**src/rtl/apb_arbiter.sv**
```systemverilog
// rtl/apb_arbiter.sv - round-robin two-requester APB master; optional ACCESS timeout via APB_ARB_TIMEOUT_EN
module apb_arbiter #(
  parameter int unsigned TIMEOUT  = 64,
  parameter logic [15:0] ERR_CODE = 16'h4552
) (
  input  logic        clk,
  input  logic        reset,
  input  logic [1:0]  req_i,
  input  logic [1:0]  write_i,
  input  logic [1:0]  tgt_i,
  input  logic [39:0] addr_i,
  input  logic [31:0] wdata_i,
  output logic [1:0]  gnt_o,
  output logic [1:0]  done_o,
  output logic [1:0]  err_o,
  output logic [15:0] rdata_o,
  output logic [1:0]  psel_s,
  output logic        penable_s,
  output logic        pwrite_s,
  output logic [1:0]  pstrb_s,
  output logic [19:0] paddr_s,
  output logic [15:0] pwdata_s,
  input  logic        pready_s,
  input  logic [15:0] prdata_s,
  input  logic        pslverr_s_rm,
  input  logic        pslverr_s_icn
);

  typedef enum logic [1:0] {IDLE, SETUP, ACCESS, RESP} state_t;

  state_t state;
  state_t state_nxt;
  logic   last_gnt;    // index of the requester granted most recently
  logic   winner;      // index of the requester that wins in IDLE
  logic   timed_out;
  logic   access_end;
  logic   xfer_err;

  // Lone requester wins; on a tie the one not granted last wins
  assign winner = req_i[1] & (~req_i[0] | ~last_gnt);

`ifdef APB_ARB_TIMEOUT_EN
  localparam int unsigned CW = $clog2(TIMEOUT + 1);
  logic [CW-1:0] to_cnt;

  // Count ACCESS cycles without pready; held at zero outside ACCESS so entry starts from 0
  always_ff @(posedge clk or posedge reset) begin
    if (reset) begin
      to_cnt <= '0;
    end else if (state != ACCESS) begin
      to_cnt <= '0;
    end else if (!pready_s) begin
      to_cnt <= to_cnt + 1'b1;
    end
  end

  assign timed_out = (state == ACCESS) && !pready_s && (to_cnt == CW'(TIMEOUT - 1));
`else
  logic unused_timeout;
  assign unused_timeout = (TIMEOUT == 0);
  assign timed_out      = 1'b0;
`endif

  assign access_end = pready_s | timed_out;
  // Only the selected target's slave error counts; a timeout is always an error
  assign xfer_err   = timed_out | (psel_s[1] ? pslverr_s_icn : pslverr_s_rm);

  // State register
  always_ff @(posedge clk or posedge reset) begin
    if (reset) begin
      state <= IDLE;
    end else begin
      state <= state_nxt;
    end
  end

  // Next-state logic
  always_comb begin
    state_nxt = state;
    case (state)
      IDLE:    if (|req_i) state_nxt = SETUP;
      SETUP:   state_nxt = ACCESS;
      ACCESS:  if (access_end) state_nxt = RESP;
      RESP:    state_nxt = IDLE;
      default: state_nxt = IDLE;
    endcase
  end

  // Registered outputs, updated by the transition taken out of the current state
  always_ff @(posedge clk or posedge reset) begin
    if (reset) begin
      gnt_o     <= '0;
      done_o    <= '0;
      err_o     <= '0;
      rdata_o   <= '0;
      psel_s    <= '0;
      penable_s <= 1'b0;
      pwrite_s  <= 1'b0;
      pstrb_s   <= '0;
      paddr_s   <= '0;
      pwdata_s  <= '0;
      last_gnt  <= 1'b1;
    end else begin
      done_o <= '0;
      err_o  <= '0;
      case (state)
        IDLE: begin
          if (|req_i) begin
            gnt_o     <= winner ? 2'b10 : 2'b01;
            psel_s    <= tgt_i[winner] ? 2'b10 : 2'b01;
            penable_s <= 1'b0;
            pwrite_s  <= write_i[winner];
            pstrb_s   <= write_i[winner] ? 2'b11 : 2'b00;
            paddr_s   <= winner ? addr_i[39:20] : addr_i[19:0];
            pwdata_s  <= winner ? wdata_i[31:16] : wdata_i[15:0];
          end
        end
        SETUP: begin
          penable_s <= 1'b1;
        end
        ACCESS: begin
          if (access_end) begin
            psel_s    <= '0;
            penable_s <= 1'b0;
            done_o    <= gnt_o;
            if (xfer_err) begin
              err_o   <= gnt_o;
              rdata_o <= ERR_CODE;
            end else if (!pwrite_s) begin
              rdata_o <= prdata_s;
            end
          end
        end
        RESP: begin
          gnt_o    <= '0;
          last_gnt <= gnt_o[1];
        end
        default: ;
      endcase
    end
  end

endmodule

```
**config.mk**
```make
export PLATFORM = ihp-sg13g2
export DESIGN_NAME = apb_arbiter
export DESIGN_NICKNAME = d
export VERILOG_FILES = /design/src/rtl/apb_arbiter.sv
export SDC_FILE = /design/constraint.sdc
export NUM_CORES = 1
export LEC_CHECK = 0
export ABC_AREA = 1
export BUFFER_PORTS_ARGS = -buffer_cell sg13g2_buf_2
export CAP_MARGIN = 0
export CORE_MARGIN = 20
export CORE_UTILIZATION = 49
export DETAILED_ROUTE_END_ITERATION = 6
export HOLD_SLACK_MARGIN = 0.12
export PLACE_DENSITY = 0.82
export SKIP_LAST_GASP = 1
export SYNTH_ARGS = -nofsm -noshare
export SYNTH_HDL_FRONTEND = slang
export SYNTH_SLANG_ARGS = --single-unit
```
**constraint.sdc**
```tcl
create_clock -name clk -period 1.59 [get_ports clk]
set_input_delay 0.0795 -clock clk [delete_from_list [all_inputs] [get_ports clk]]
set_output_delay 0.0795 -clock clk [all_outputs]
set_load 0.03 [all_outputs]
```
After elaboration in Yosys (flattened, before gate mapping)
Index checks and enable logic that the tools add are counted.
{"block": "totals", "out_inout_bits": 64, "reg_bits": 67}
{"block": "op_classes", "bitwise": 4, "magnitude_cmp": 1, "reduce_logical": 11, "n_mux": 28, "n_eq_ne": 6}
{"cell": "2-to-1 mux 16 bit", "n": 3}
{"cell": "2-to-1 mux 2 bit", "n": 13}
{"cell": "2-to-1 mux 20 bit", "n": 1}
{"cell": "AND reduction 3 bit", "n": 3}
{"cell": "one-hot mux 2 bit (2 select lines)", "n": 2}
{"cell": "one-hot mux 2 bit (4 select lines)", "n": 1}
{"cell": "2-to-1 mux 1 bit", "n": 7}
{"cell": "AND reduction 2 bit", "n": 3}
{"cell": "equality test 2 bit (second input constant)", "n": 2}
{"cell": "inequality test 2 bit (second input constant)", "n": 2}
{"cell": "nonzero test 2 bit", "n": 2}
{"cell": "one-hot mux 1 bit (3 select lines)", "n": 1}
{"cell": "nonzero test 3 bit", "n": 1}
{"cell": "equality test 2 x 1 -> 1 bit (second input constant)", "n": 1}
{"cell": "logical NOT 2 bit", "n": 1}
{"cell": "< comparator 1 x 2 -> 1 bit (second input constant)", "n": 1}
{"cell": "inequality test 2 x 1 -> 1 bit (second input constant)", "n": 1}
{"cell": "inverter 1 bit", "n": 2}
{"cell": "OR reduction 2 bit", "n": 1}
{"cell": "bitwise AND 1 bit", "n": 1}
{"cell": "bitwise OR 1 bit", "n": 1}

Logic depth before layout (Yosys ltp)
Gate-level depths: netlist (run 1).
{"block": "logic_depth", "word_depth": 8, "depth_mapped": 8}

Worst setup path after synthesis (run 1)
OpenSTA, ideal clock, no wires.
{"block": "synth_path", "kind": "register -> register", "startpoint": "register psel_s[1]", "endpoint": "register rdata_o[10]", "path_slack_ps": 579, "path_stages_with_launch": 8, "arrival_time_ps": 892, "setup_ps": 119, "synth_period_minus_slack_ps": 1011, "cell_sequence": "dfrbpq_1 -> nand2_2 -> nand3_1 -> buf_4 -> nand2_2 -> buf_8 -> nand2_2 -> nand2_2"}
{"block": "synth_between", "elab_chain_len": 3, "word_cells_on_any_way": 4}
{"element": "from (decl)", "line_no": "17", "source": "output logic [1:0] psel_s,"}
{"element": "from (signal assigned)", "line_no": "110", "source": "psel_s <= tgt_i[winner] ? 2'b10 : 2'b01;"}
{"element": "2-to-1 mux 1 bit (*)", "line_no": "66", "source": "assign xfer_err = timed_out | (psel_s[1] ? pslverr_s_icn : pslverr_s_rm);"}
{"element": "inequality test 2 x 1 -> 1 bit (no line)"}
{"element": "AND reduction 3 bit (no line)"}
{"element": "to (signal assigned)", "line_no": "130", "source": "rdata_o <= prdata_s;"}
{"element": "to (decl)", "line_no": "16", "source": "output logic [15:0] rdata_o,"}
Every way passes the cells marked *; elsewhere a longest branch is shown, timed or not.
A chain may end at the register's enable or synchronous reset.

Final worst setup path (run 1)
{"block": "layout_path", "startpoint": "input port req_i[1]", "endpoint": "register pwdata_s[12]"}
{"block": "layout_between", "elab_chain_len": 2, "word_cells_on_any_way": 4}
{"element": "from (decl)", "line_no": "8", "source": "input logic [1:0] req_i,"}
{"element": "bitwise AND 1 bit / OR reduction 2 bit (equally long branches)", "line_no": "40, 108"}
{"element": "2-to-1 mux 16 bit / AND reduction 2 bit (equally long branches)"}
{"element": "to (signal assigned)", "line_no": "115", "source": "pwdata_s <= winner ? wdata_i[31:16] : wdata_i[15:0];"}
{"element": "to (decl)", "line_no": "22", "source": "output logic [15:0] pwdata_s,"}
Several ways; a longest one is shown, not always the timed one.

==> metrics.txt, run 1 <==
outcome complete, but fails checks; failing checks max-fanout violations; distinct cell type count after synthesis 18; largest family of logic cells by synthesized area simple AND/OR/NAND/NOR gates; CP arrival 1730 ps; tap cells 0; Area contributors post-synth dfrbpq_1 (51%), nand3_1 (16%), nand2_1 (11%), nand2b_1 (5.1%), inv_1 (4.5%); Synth top cells by count nand3_1 (107), nand2_1 (97), dfrbpq_1 (65); Ant. Diodes 0; gr usage total 0.115; Lkg Pwr approximately 250 nW; vias per std cell about 5.5; share of layout cells above drive strength 1 0.286; RSZ-0062 raised after global routing no; drt wl/cell between 20 and 30 um; final-report max-slew violation count 0; max-fanout violation count 1; antenna violations before repair 0; Synth Cell Area between 6000 and 7000 um2; CTS tree built; Least-Margin Pin Slew ~250 ps; multiplexer area fraction after synthesis 0; Die Width 153 um; global-route wire length before repair 29.9 mm; Crit path required time ~1800 ps; minimum clock period 1530 ps; CTS H-tree lvls 4; synthesized area per cell between 10 and 15 um2; CTS max path bufs 2; vias 4177; TNS Setup 0 ps; count leader, synth nand3_1; drc violations 0; Slew HR 0.900; # IOs 163; clock transition at the registers of the reported paths around 30 ps; Syn-to-layout area delta 61.9%; Core ar. between 10000 and 15000 um2; VDD IR max between 15 and 20 mV; Hold WC Path Type in2reg; worst r2r path cells 6; Placement Setup Slack 445 ps; final net count 844; Initial DRC Count between 200 and 300; Crit Path Max Fanout 8; final worst setup slack 61.0 ps; Synth area leader dfrbpq_1; root buf cell buf_4; CP Capture Type flop; final worst path period share 0.962; Worst Skew 4.26 ps; Fmax achieved 654 MHz; final WL approximately 20 mm; Skew-Pair Late Insertion Delay 330 ps; largest net degree at the start of global routing 17; Post-Syn Instances roughly 430; First-pass DRT Iterations 4; row cnt 29; compound-gate portion of the synthesized area 0.00731; post-route ant nets 0; yosys warns 1; XOR/XNOR Fraction of Synth Area 0; Synth Net Count about 530; worst hold stages 6; sequential share of the synthesized area 0.513; Setup violations, final 0; Final HPWL DP 12.7 mm; CTS Sinks 65; Util after Layout 0.817; Initial Utilization 0.504; Main synth FF type dfrbpq_1; I/O Buffers roughly 160; Hold WS ~140 ps; pwr dens 798 nW/um2; vias in the first global route around 4.1k; Die ar. roughly 23000 um2; Die Span Y roughly 150 um; post-synthesis simple-gate area fraction 0.390; Power Total approximately 0.0080 W; global route overflow 0; MaxCap Viol Count 0; Yosys top cell area share 0.513; synthesized flop and latch total 65; Hold Vio Cnt, Final 0; startpoint types primary input; CTS buffer count 17; Routability Congestion 0.601; WS Path Type in2reg
==> cell families after synthesis <==
logic type | count (synthesis)
AND/OR/NAND/NOR | 282
AO/OA/AOI/OAI | 5
flip-flops | 65
buffers and inverters | 82
==> where the power goes <==
part           switching [W]  internal, W
Clock               0.000481     0.000785
Combinational        0.00184      0.00135
Sequential          0.000298      0.00327
Total                0.00262      0.00540
==> cells in the final DEF, fill, tap and decap left out <==
master           n
buf_2          169
dlygate4sd3_1  108
nand3_1        107
nand2_1         97
inv_1           66
dfrbpq_1        65
buf_1           42
nand2b_1        35
nand2_2         24
buf_8           16
nor2b_1         11
nor2_1           4
o21ai_1          3
inv_4            2
nor2_2           2
nor3_1           2
buf_4            2
inv_2            1
a21oi_2          1
a21oi_1          1
==> worst max-delay path: stages <==
cell           delay, ps
dlygate4sd3_1        360
buf_2                120
buf_1                200
buf_1                160
buf_1                180
nand3_1              110
nand3_1               60
dlygate4sd3_1        390
nand2_1               70
==> stage by stage <==
stage,instance area (um2),instances
2_1_floorplan,6210,434
3_3_place_gp,7800,618
3_5_place_dp,7800,618
4_1_cts,10000,758
5_1_grt,10100,758
6_report,10100,758
==> registers in the layout, summed over array words and instances, names as in the netlist, 2 cells and up <==
register and cells:
psel_s 2, rdata_o 16, state 2, done_o 2, pwdata_s 16, err_o 2
gnt_o 2, paddr_s 20
==> area by class of cell <==
cell class,instances,area (um2)
Timing Repair Buffer,320,3620
Sequential cell,65,3180
Multi-Input combinational cell,287,2470
Fill cell,435,2260
Clock buffer,17,392
Inverter,54,307
Clock inverter,15,81.6
==> path summary, 6_finish.rpt <==
kind | start | endpoint | slack, ps
setup / recovery | req_i[1] | pwdata_s[12] | 60
hold / removal | pready_s | rdata_o[12] | 140
setup reg to reg | psel_s[1] | rdata_o[14] | 70
hold reg to reg | paddr_s[5] | paddr_s[5] | 290
max in group asynchronous | reset | rdata_o[14] | 620
min in group asynchronous | reset | pwdata_s[8] | 510
==> repair_timing <==
action,4_1_cts,5_1_grt
setup endpoints to repair,0,27
setup buffers,0,0
resized for setup,0,6
hold buffers,108,0
endpoints found under the hold margin,61,0
==> per-layer routing <==
metal / routed length, um / global-route usage
Metal5: 0 / 0
Metal3: 8050 / 0.162
Metal4: 1270 / 0.00587
Metal2: 10200 / 0.312
Note: power is estimated with default switching activity, not from simulation.
==> run 2, diff against run 1 <==
--- a/config.mk
+++ b/config.mk
@@ -10,6 +10,7 @@
 export CAP_MARGIN = 0
 export CORE_MARGIN = 20
 export CORE_UTILIZATION = 49
+export CTS_BUF_LIST = sg13g2_buf_8 sg13g2_buf_16
 export DETAILED_ROUTE_END_ITERATION = 6
 export HOLD_SLACK_MARGIN = 0.12
 export PLACE_DENSITY = 0.82
==> run 2 against run 1 <==
  * The run still ends with max-fanout violations unresolved
  * Non-clock buffer count down 13
  * Total power increased by 10%
  * Flip-flop and latch count did not move
  * Sequential share of layout area shrank 0.44 points
  * Hold slack improved by 4.7 ps
  * First-iteration DRC count fell by 34%
  * Critical path type is now reg2reg
  * Critical endpoint unchanged
  * Largest cell class unchanged
  * Largest power group unchanged
  * Highest routed layer is now Metal5
==> metrics.txt, run 2 (synthesis results as in run 1) <==
Hold Vio Cnt, Final 0 (unchanged); Finished Layout Cells 745 (was 758); Setup violations, final 0 (unchanged); Worst Skew 3.74 ps (was 4.26 ps); Final HPWL DP 12.7 mm (unchanged); CP Capture Point pwdata_s[12] (unchanged); Initial DRC Count 194 (was 292); FF+latch area 3180 um2 (unchanged); row cnt 29 (unchanged); Slew HR 0.902 (was 0.900); drt wl/cell 25.9 um (was 25.7 um); vias per std cell 5.43 (was 5.51); final WL 19.3 mm (was 19.5 mm); Die Span Y 153 um (unchanged); RSZ-0062 raised after global routing no (unchanged); TNS Setup 0 ps (unchanged); Buf+Inv Stages, Crit Path 4 (was 6); CTS max path bufs 2 (unchanged); pwr dens 868 nW/um2 (was 798 nW/um2); failing checks max-fanout violations (unchanged); CP most frequent cell nand2_1 (was buf_1); max-fanout violation count 1 (unchanged); global-route wire length before repair 29.4 mm (was 29.9 mm); Biggest register paddr_s (unchanged); final net count 831 (was 844); worst r2r path cells 8 (was 6); tap cells 0 (unchanged); largest net degree at the start of global routing 17 (unchanged); Worst path slowest cell dlygate4sd3_1 (unchanged); Skew-Pair Late Insertion Delay 290 ps (was 330 ps); commonest non-fill, non-tap cell in the layout buf_2 (unchanged); vias 4045 (was 4177); CTS buffer count 17 (unchanged); VDD IR max 14.2 mV (was 15.3 mV); I/O Buffers 162 (unchanged); clock transition at the registers of the reported paths 30 ps (about the same); gr usage total 0.112 (was 0.115); Routability Congestion 0.601 (unchanged); DP Area 7800 um2 (unchanged); Die ar. 23300 um2 (unchanged); Crit path required time 1750 ps (was 1790 ps); Lkg Pwr 244 nW (was 248 nW); CTS tree built (unchanged); WS Path Type reg2reg (was in2reg); Max Used Layer Metal5 (was Metal4); Crit Path Max Fanout 8 (unchanged); # fillers 434 (was 435); antenna violations before repair 0 (unchanged); outcome complete, but fails checks (unchanged); CTS H-tree lvls 4 (unchanged); Syn-to-layout area delta 64.2% (was 61.9%); post-route design area 10200 um2 (was 10100 um2); Hold WC Path Type in2async (was in2reg); worst setup path startpoint state[1] (was req_i[1]); Initial Utilization 0.504 (unchanged); startpoint types flop (was primary input); Levels on crit path 8 (was 9); minimum clock period 1500 ps (was 1530 ps); biggest registers after layout paddr_s x20, pwdata_s x16, rdata_o x16 (unchanged); First-pass DRT Iterations 4 (unchanged); Die Width 153 um (unchanged); placed insts 618 (unchanged); Fmax achieved 665 MHz (was 654 MHz); root buf cell buf_8 (was buf_4); drc violations 0 (unchanged); CP peak stage delay 420 ps (was 390 ps); Core ar. 12300 um2 (unchanged); Metal4 WL 1.03 mm (was 1.27 mm); r2r endpoint pwdata_s[12] (was rdata_o[14]); R2R Path Start state[1] (was psel_s[1]); crit-path leading delay family buffers and inverters (unchanged); CP arrival 1670 ps (was 1730 ps); Reg2Reg Setup Slack 90 ps (was 70 ps); Hold WS 149 ps (was 144 ps); Metal2 WL 10.3 mm (was 10.2 mm); global route overflow 0 (unchanged); area occupied by multi-input gates 2470 um2 (about the same); CP Capture Type flop (unchanged); most frequent cells in the layout buf_2 (170), nand3_1 (107), nand2_1 (97) (was buf_2 (169), dlygate4sd3_1 (108), nand3_1 (107)); final worst path period share 0.946 (was 0.962); Least-Margin Pin Slew 246 ps (was 251 ps); share of layout cells above drive strength 1 0.291 (was 0.286); post-route ant nets 0 (unchanged); CTS Sinks 65 (unchanged); MaxCap Viol Count 0 (unchanged); WL Metal3 7.99 mm (was 8.05 mm); Largest register FFs 20 (unchanged); # IOs 163 (unchanged); crit-path cells inv_1 -> nand2_1 -> nor2_2 -> buf_2 -> buf_1 -> nand3_1 -> dlygate4sd3_1 -> nand2_1 (was dlygate4sd3_1 -> buf_2 -> buf_1 -> buf_1 -> buf_1 -> nand3_1 -> nand3_1 -> dlygate4sd3_1 -> nand2_1); Ant. Diodes 0 (unchanged); final-report max-slew violation count 0 (unchanged); vias in the first global route 4077 (was 4135)
## run 2: worst min-delay path by stage
stage,start,endpoint,cells after the start
floorplan,addr_i[19],paddr_s[19],2
global placement,rdata_o[12],rdata_o[12],2
detailed placement,rdata_o[1],rdata_o[1],2
CTS,pready_s,rdata_o[14],5
global route,reset,pwdata_s[8],2
finish,reset,pwdata_s[8],2
## run 2: worst reg2reg max path, stage delays in order (launching register included)
cell           delay, ps
dfrbpq_1             200
inv_1                 70
nand2_1               70
nor2_2               120
buf_2                150
buf_1                170
nand3_1              130
dlygate4sd3_1        420
nand2_1               50
## run 2: report_power, final
part	switching [W]	internal, W	total (W)
sequential	0.000307	0.00327	0.00358
clock	0.000610	0.00153	0.00214
combinational	0.00183	0.00130	0.00313
## run 2: stage by stage
stage	power, W	utilization	worst slack, ps
after floorplan	0.00523	-	165
after global placement	0.00616	0.634	486
after detailed placement	0.00622	0.634	445
after CTS	0.00878	0.827	71.3
after global routing	0.00924	0.828	1.24
final	0.00885	0.828	85.8
## run 2: layer usage
metal | GRT usage | up-vias
Metal1 | - | 2024
Metal2 | 0.298 | 1837
Metal3 | 0.162 | 182
Metal4 | 0.00665 | 2
Metal5 | 0 | -
## run 2: what timing repair did
item | in CTS | in global routing
gates resized for setup | 0 | 6
setup endpoints to repair | 0 | 25
setup buffers | 0 | 0
endpoints found under the hold margin | 55 | 0
hold buffers | 95 | 0
## run 2: final cells by class
class                           count  share of cell area
Inverter                           54              0.0301
Multi-Input combinational cell    287               0.242
Clock buffer                       17              0.0735
Clock inverter                     15             0.00801
Sequential cell                    65               0.312
Timing Repair Buffer              307               0.334
==> run 3, diff against run 2 <==
--- a/config.mk
+++ b/config.mk
@@ -13,7 +13,7 @@
 export CTS_BUF_LIST = sg13g2_buf_8 sg13g2_buf_16
 export DETAILED_ROUTE_END_ITERATION = 6
 export HOLD_SLACK_MARGIN = 0.12
-export PLACE_DENSITY = 0.82
+export PLACE_DENSITY_LB_ADDON = 0.25
 export SKIP_LAST_GASP = 1
 export SYNTH_ARGS = -nofsm -noshare
 export SYNTH_HDL_FRONTEND = slang
==> run 3 against run 2 <==
  * The run still ends with max-fanout violations unresolved
  * Setup slack improved by 48 ps
  * Register-to-register slack improved by 50 ps
  * Global-route usage fell by 0.41 points
  * Die area unchanged
  * Fmax is 3.3% higher
  * Via count down 0.96%
  * Final cell count up 0.67%
  * Hold slack improved by 2.5 ps
  * Combinational power barely moved
  * Sequential share of layout area down 0.23 points
  * Critical endpoint is now pwdata_s[10]
  * Largest cell class unchanged
  * Largest power group unchanged
==> metrics.txt, run 3 (synthesis results as in run 1) <==
outcome complete, but fails checks (unchanged); failing checks max-fanout violations (unchanged); root buf cell buf_8 (unchanged); drc violations 0 (unchanged); Lkg Pwr 228 nW (was 244 nW); Fmax achieved 687 MHz (was 665 MHz); clock transition at the registers of the reported paths 30 ps (about the same); vias per std cell 5.34 (was 5.43); Final HPWL DP 13.0 mm (was 12.7 mm); R2R Path Start state[1] (unchanged); post-route ant nets 0 (unchanged); Ant. Diodes 0 (unchanged); Reg2Reg Setup Slack 130 ps (was 90 ps); Least-Margin Pin Slew 387 ps (was 246 ps); VDD IR max 15.3 mV (was 14.2 mV); TNS Setup 0 ps (unchanged); Setup violations, final 0 (unchanged); final WL 18.7 mm (was 19.3 mm); Crit path required time 1760 ps (was 1750 ps); final net count 836 (was 831); final-report max-slew violation count 0 (unchanged); Die Width 153 um (unchanged); row cnt 29 (unchanged); Die ar. 23300 um2 (unchanged); Worst Skew 6.08 ps (was 3.74 ps); Die Span Y 153 um (unchanged); worst r2r path cells 8 (unchanged); vias in the first global route 3913 (was 4077); CP Capture Type flop (unchanged); max-fanout violation count 1 (unchanged); share of layout cells above drive strength 1 0.291 (about the same); DP Area 7780 um2 (was 7800 um2); Util after Layout 0.834 (was 0.828); WS Path Type reg2reg (unchanged); Metal2 WL 10.2 mm (was 10.3 mm); final worst path period share 0.916 (was 0.946); post-route design area 10300 um2 (was 10200 um2); commonest non-fill, non-tap cell in the layout buf_2 (unchanged); Crit Path Max Fanout 8 (unchanged); Largest register FFs 20 (unchanged); Slew HR 0.846 (was 0.902); r2r endpoint pwdata_s[10] (was pwdata_s[12]); global route overflow 0 (unchanged); # fillers 477 (was 434); Power Total 0.00884 W (was 0.00885 W); CTS buffer count 17 (unchanged); vias 4006 (was 4045); largest net degree at the start of global routing 17 (unchanged); most frequent cells in the layout buf_2 (170), nand3_1 (107), dlygate4sd3_1 (99) (was buf_2 (170), nand3_1 (107), nand2_1 (97)); Skew-Pair Late Insertion Delay 290 ps (about the same); First-pass DRT Iterations 4 (unchanged); gr usage total 0.108 (was 0.112); Hold WC Path Type in2async (unchanged); pwr dens 861 nW/um2 (was 868 nW/um2); I/O Buffers 162 (unchanged); Core ar. 12300 um2 (unchanged); biggest registers after layout paddr_s x20, pwdata_s x16, rdata_o x16 (unchanged); CTS Sinks 65 (unchanged); WL Metal3 7.32 mm (was 7.99 mm); CTS max path bufs 2 (unchanged); Initial Utilization 0.504 (unchanged); Hold Vio Cnt, Final 0 (unchanged); global-route wire length before repair 28.1 mm (was 29.4 mm); startpoint types flop (unchanged); tap cells 0 (unchanged); # IOs 163 (unchanged); CTS H-tree lvls 4 (unchanged); Initial DRC Count 247 (was 194); CTS tree built (unchanged); minimum clock period 1460 ps (was 1500 ps); Syn-to-layout area delta 65.4% (was 64.2%); Biggest register paddr_s (unchanged); CP arrival 1620 ps (was 1670 ps); antenna violations before repair 0 (unchanged); drt wl/cell 25.0 um (was 25.9 um); Metal4 WL 1.16 mm (was 1.03 mm); MaxCap Viol Count 0 (unchanged); Routability Congestion 0.593 (was 0.601); RSZ-0062 raised after global routing no (unchanged)
-- run 3: cell count changes in the layout (fill, tap and decap cells not counted), sizes merged --
cell,change
dlygate4sd3,+4
buf,+1
-- run 3: cell type report --
class                           instances  area, um2  share of cell area
Multi-Input combinational cell        287       2470               0.241
Inverter                               54        307              0.0299
Clock buffer                           17        749              0.0730
Timing Repair Buffer                  312       3480               0.339
Clock inverter                         15       81.6             0.00795
Sequential cell                        65       3180               0.310
-- run 3: worst max path at each step --
stage / start / end / slack [ps] / cells past startpoint
finish: state[1] / pwdata_s[10] / 130 / 8
global route: last_gnt / paddr_s[7] / 60 / 8
CTS: last_gnt / pwdata_s[2] / 30 / 9
detailed placement: state[0] / rdata_o[14] / 380 / 7
global placement: last_gnt / pwdata_s[3] / 430 / 8
floorplan: reset / done_o[0] / 170 / 1
-- run 3: where the power goes --
| part | internal, W | switching, W | total (W) |
|---|---|---|---|
| Sequential | 0.00327 | 0.000297 | 0.00357 |
| Clock | 0.00153 | 0.000612 | 0.00214 |
| Combinational | 0.00132 | 0.00181 | 0.00313 |
| Total | 0.00612 | 0.00272 | 0.00884 |
-- run 3: stage by stage --
stage,worst slack (ps),hold slack [ps],instances
floorplan,165,203,434
global placement,430,279,615
detailed placement,376,283,615
CTS,25.5,128,746
global route,56.4,143,750
finish,134,152,750
-- run 3: what timing repair did --
| item | 4_1_cts | 5_1_grt |
|---|---|---|
| setup buffers | 0 | 4 |
| hold buffers | 99 | 0 |
| hold endpoints to repair | 60 | 0 |
| endpoints found under the setup margin | 0 | 28 |
| resized for setup | 0 | 3 |
-- run 3: metal layers --
metal | track usage | vias up | part of all wire
Metal3 | 0.145 | 164 | 0.39
Metal2 | 0.299 | 1811 | 0.54
Metal4 | 0.00939 | 4 | 0.062
Metal1 | - | 2027 | -
Metal5 | 0 | - | 0.0021
-- run 3: critical path: stages (launching register included) --
cell           delay [ps]
dfrbpq_1              200
inv_1                  70
nand2_1                70
nor2_2                150
buf_1                 170
buf_2                 140
nand3_1               100
dlygate4sd3_1         400
nand2_1                30
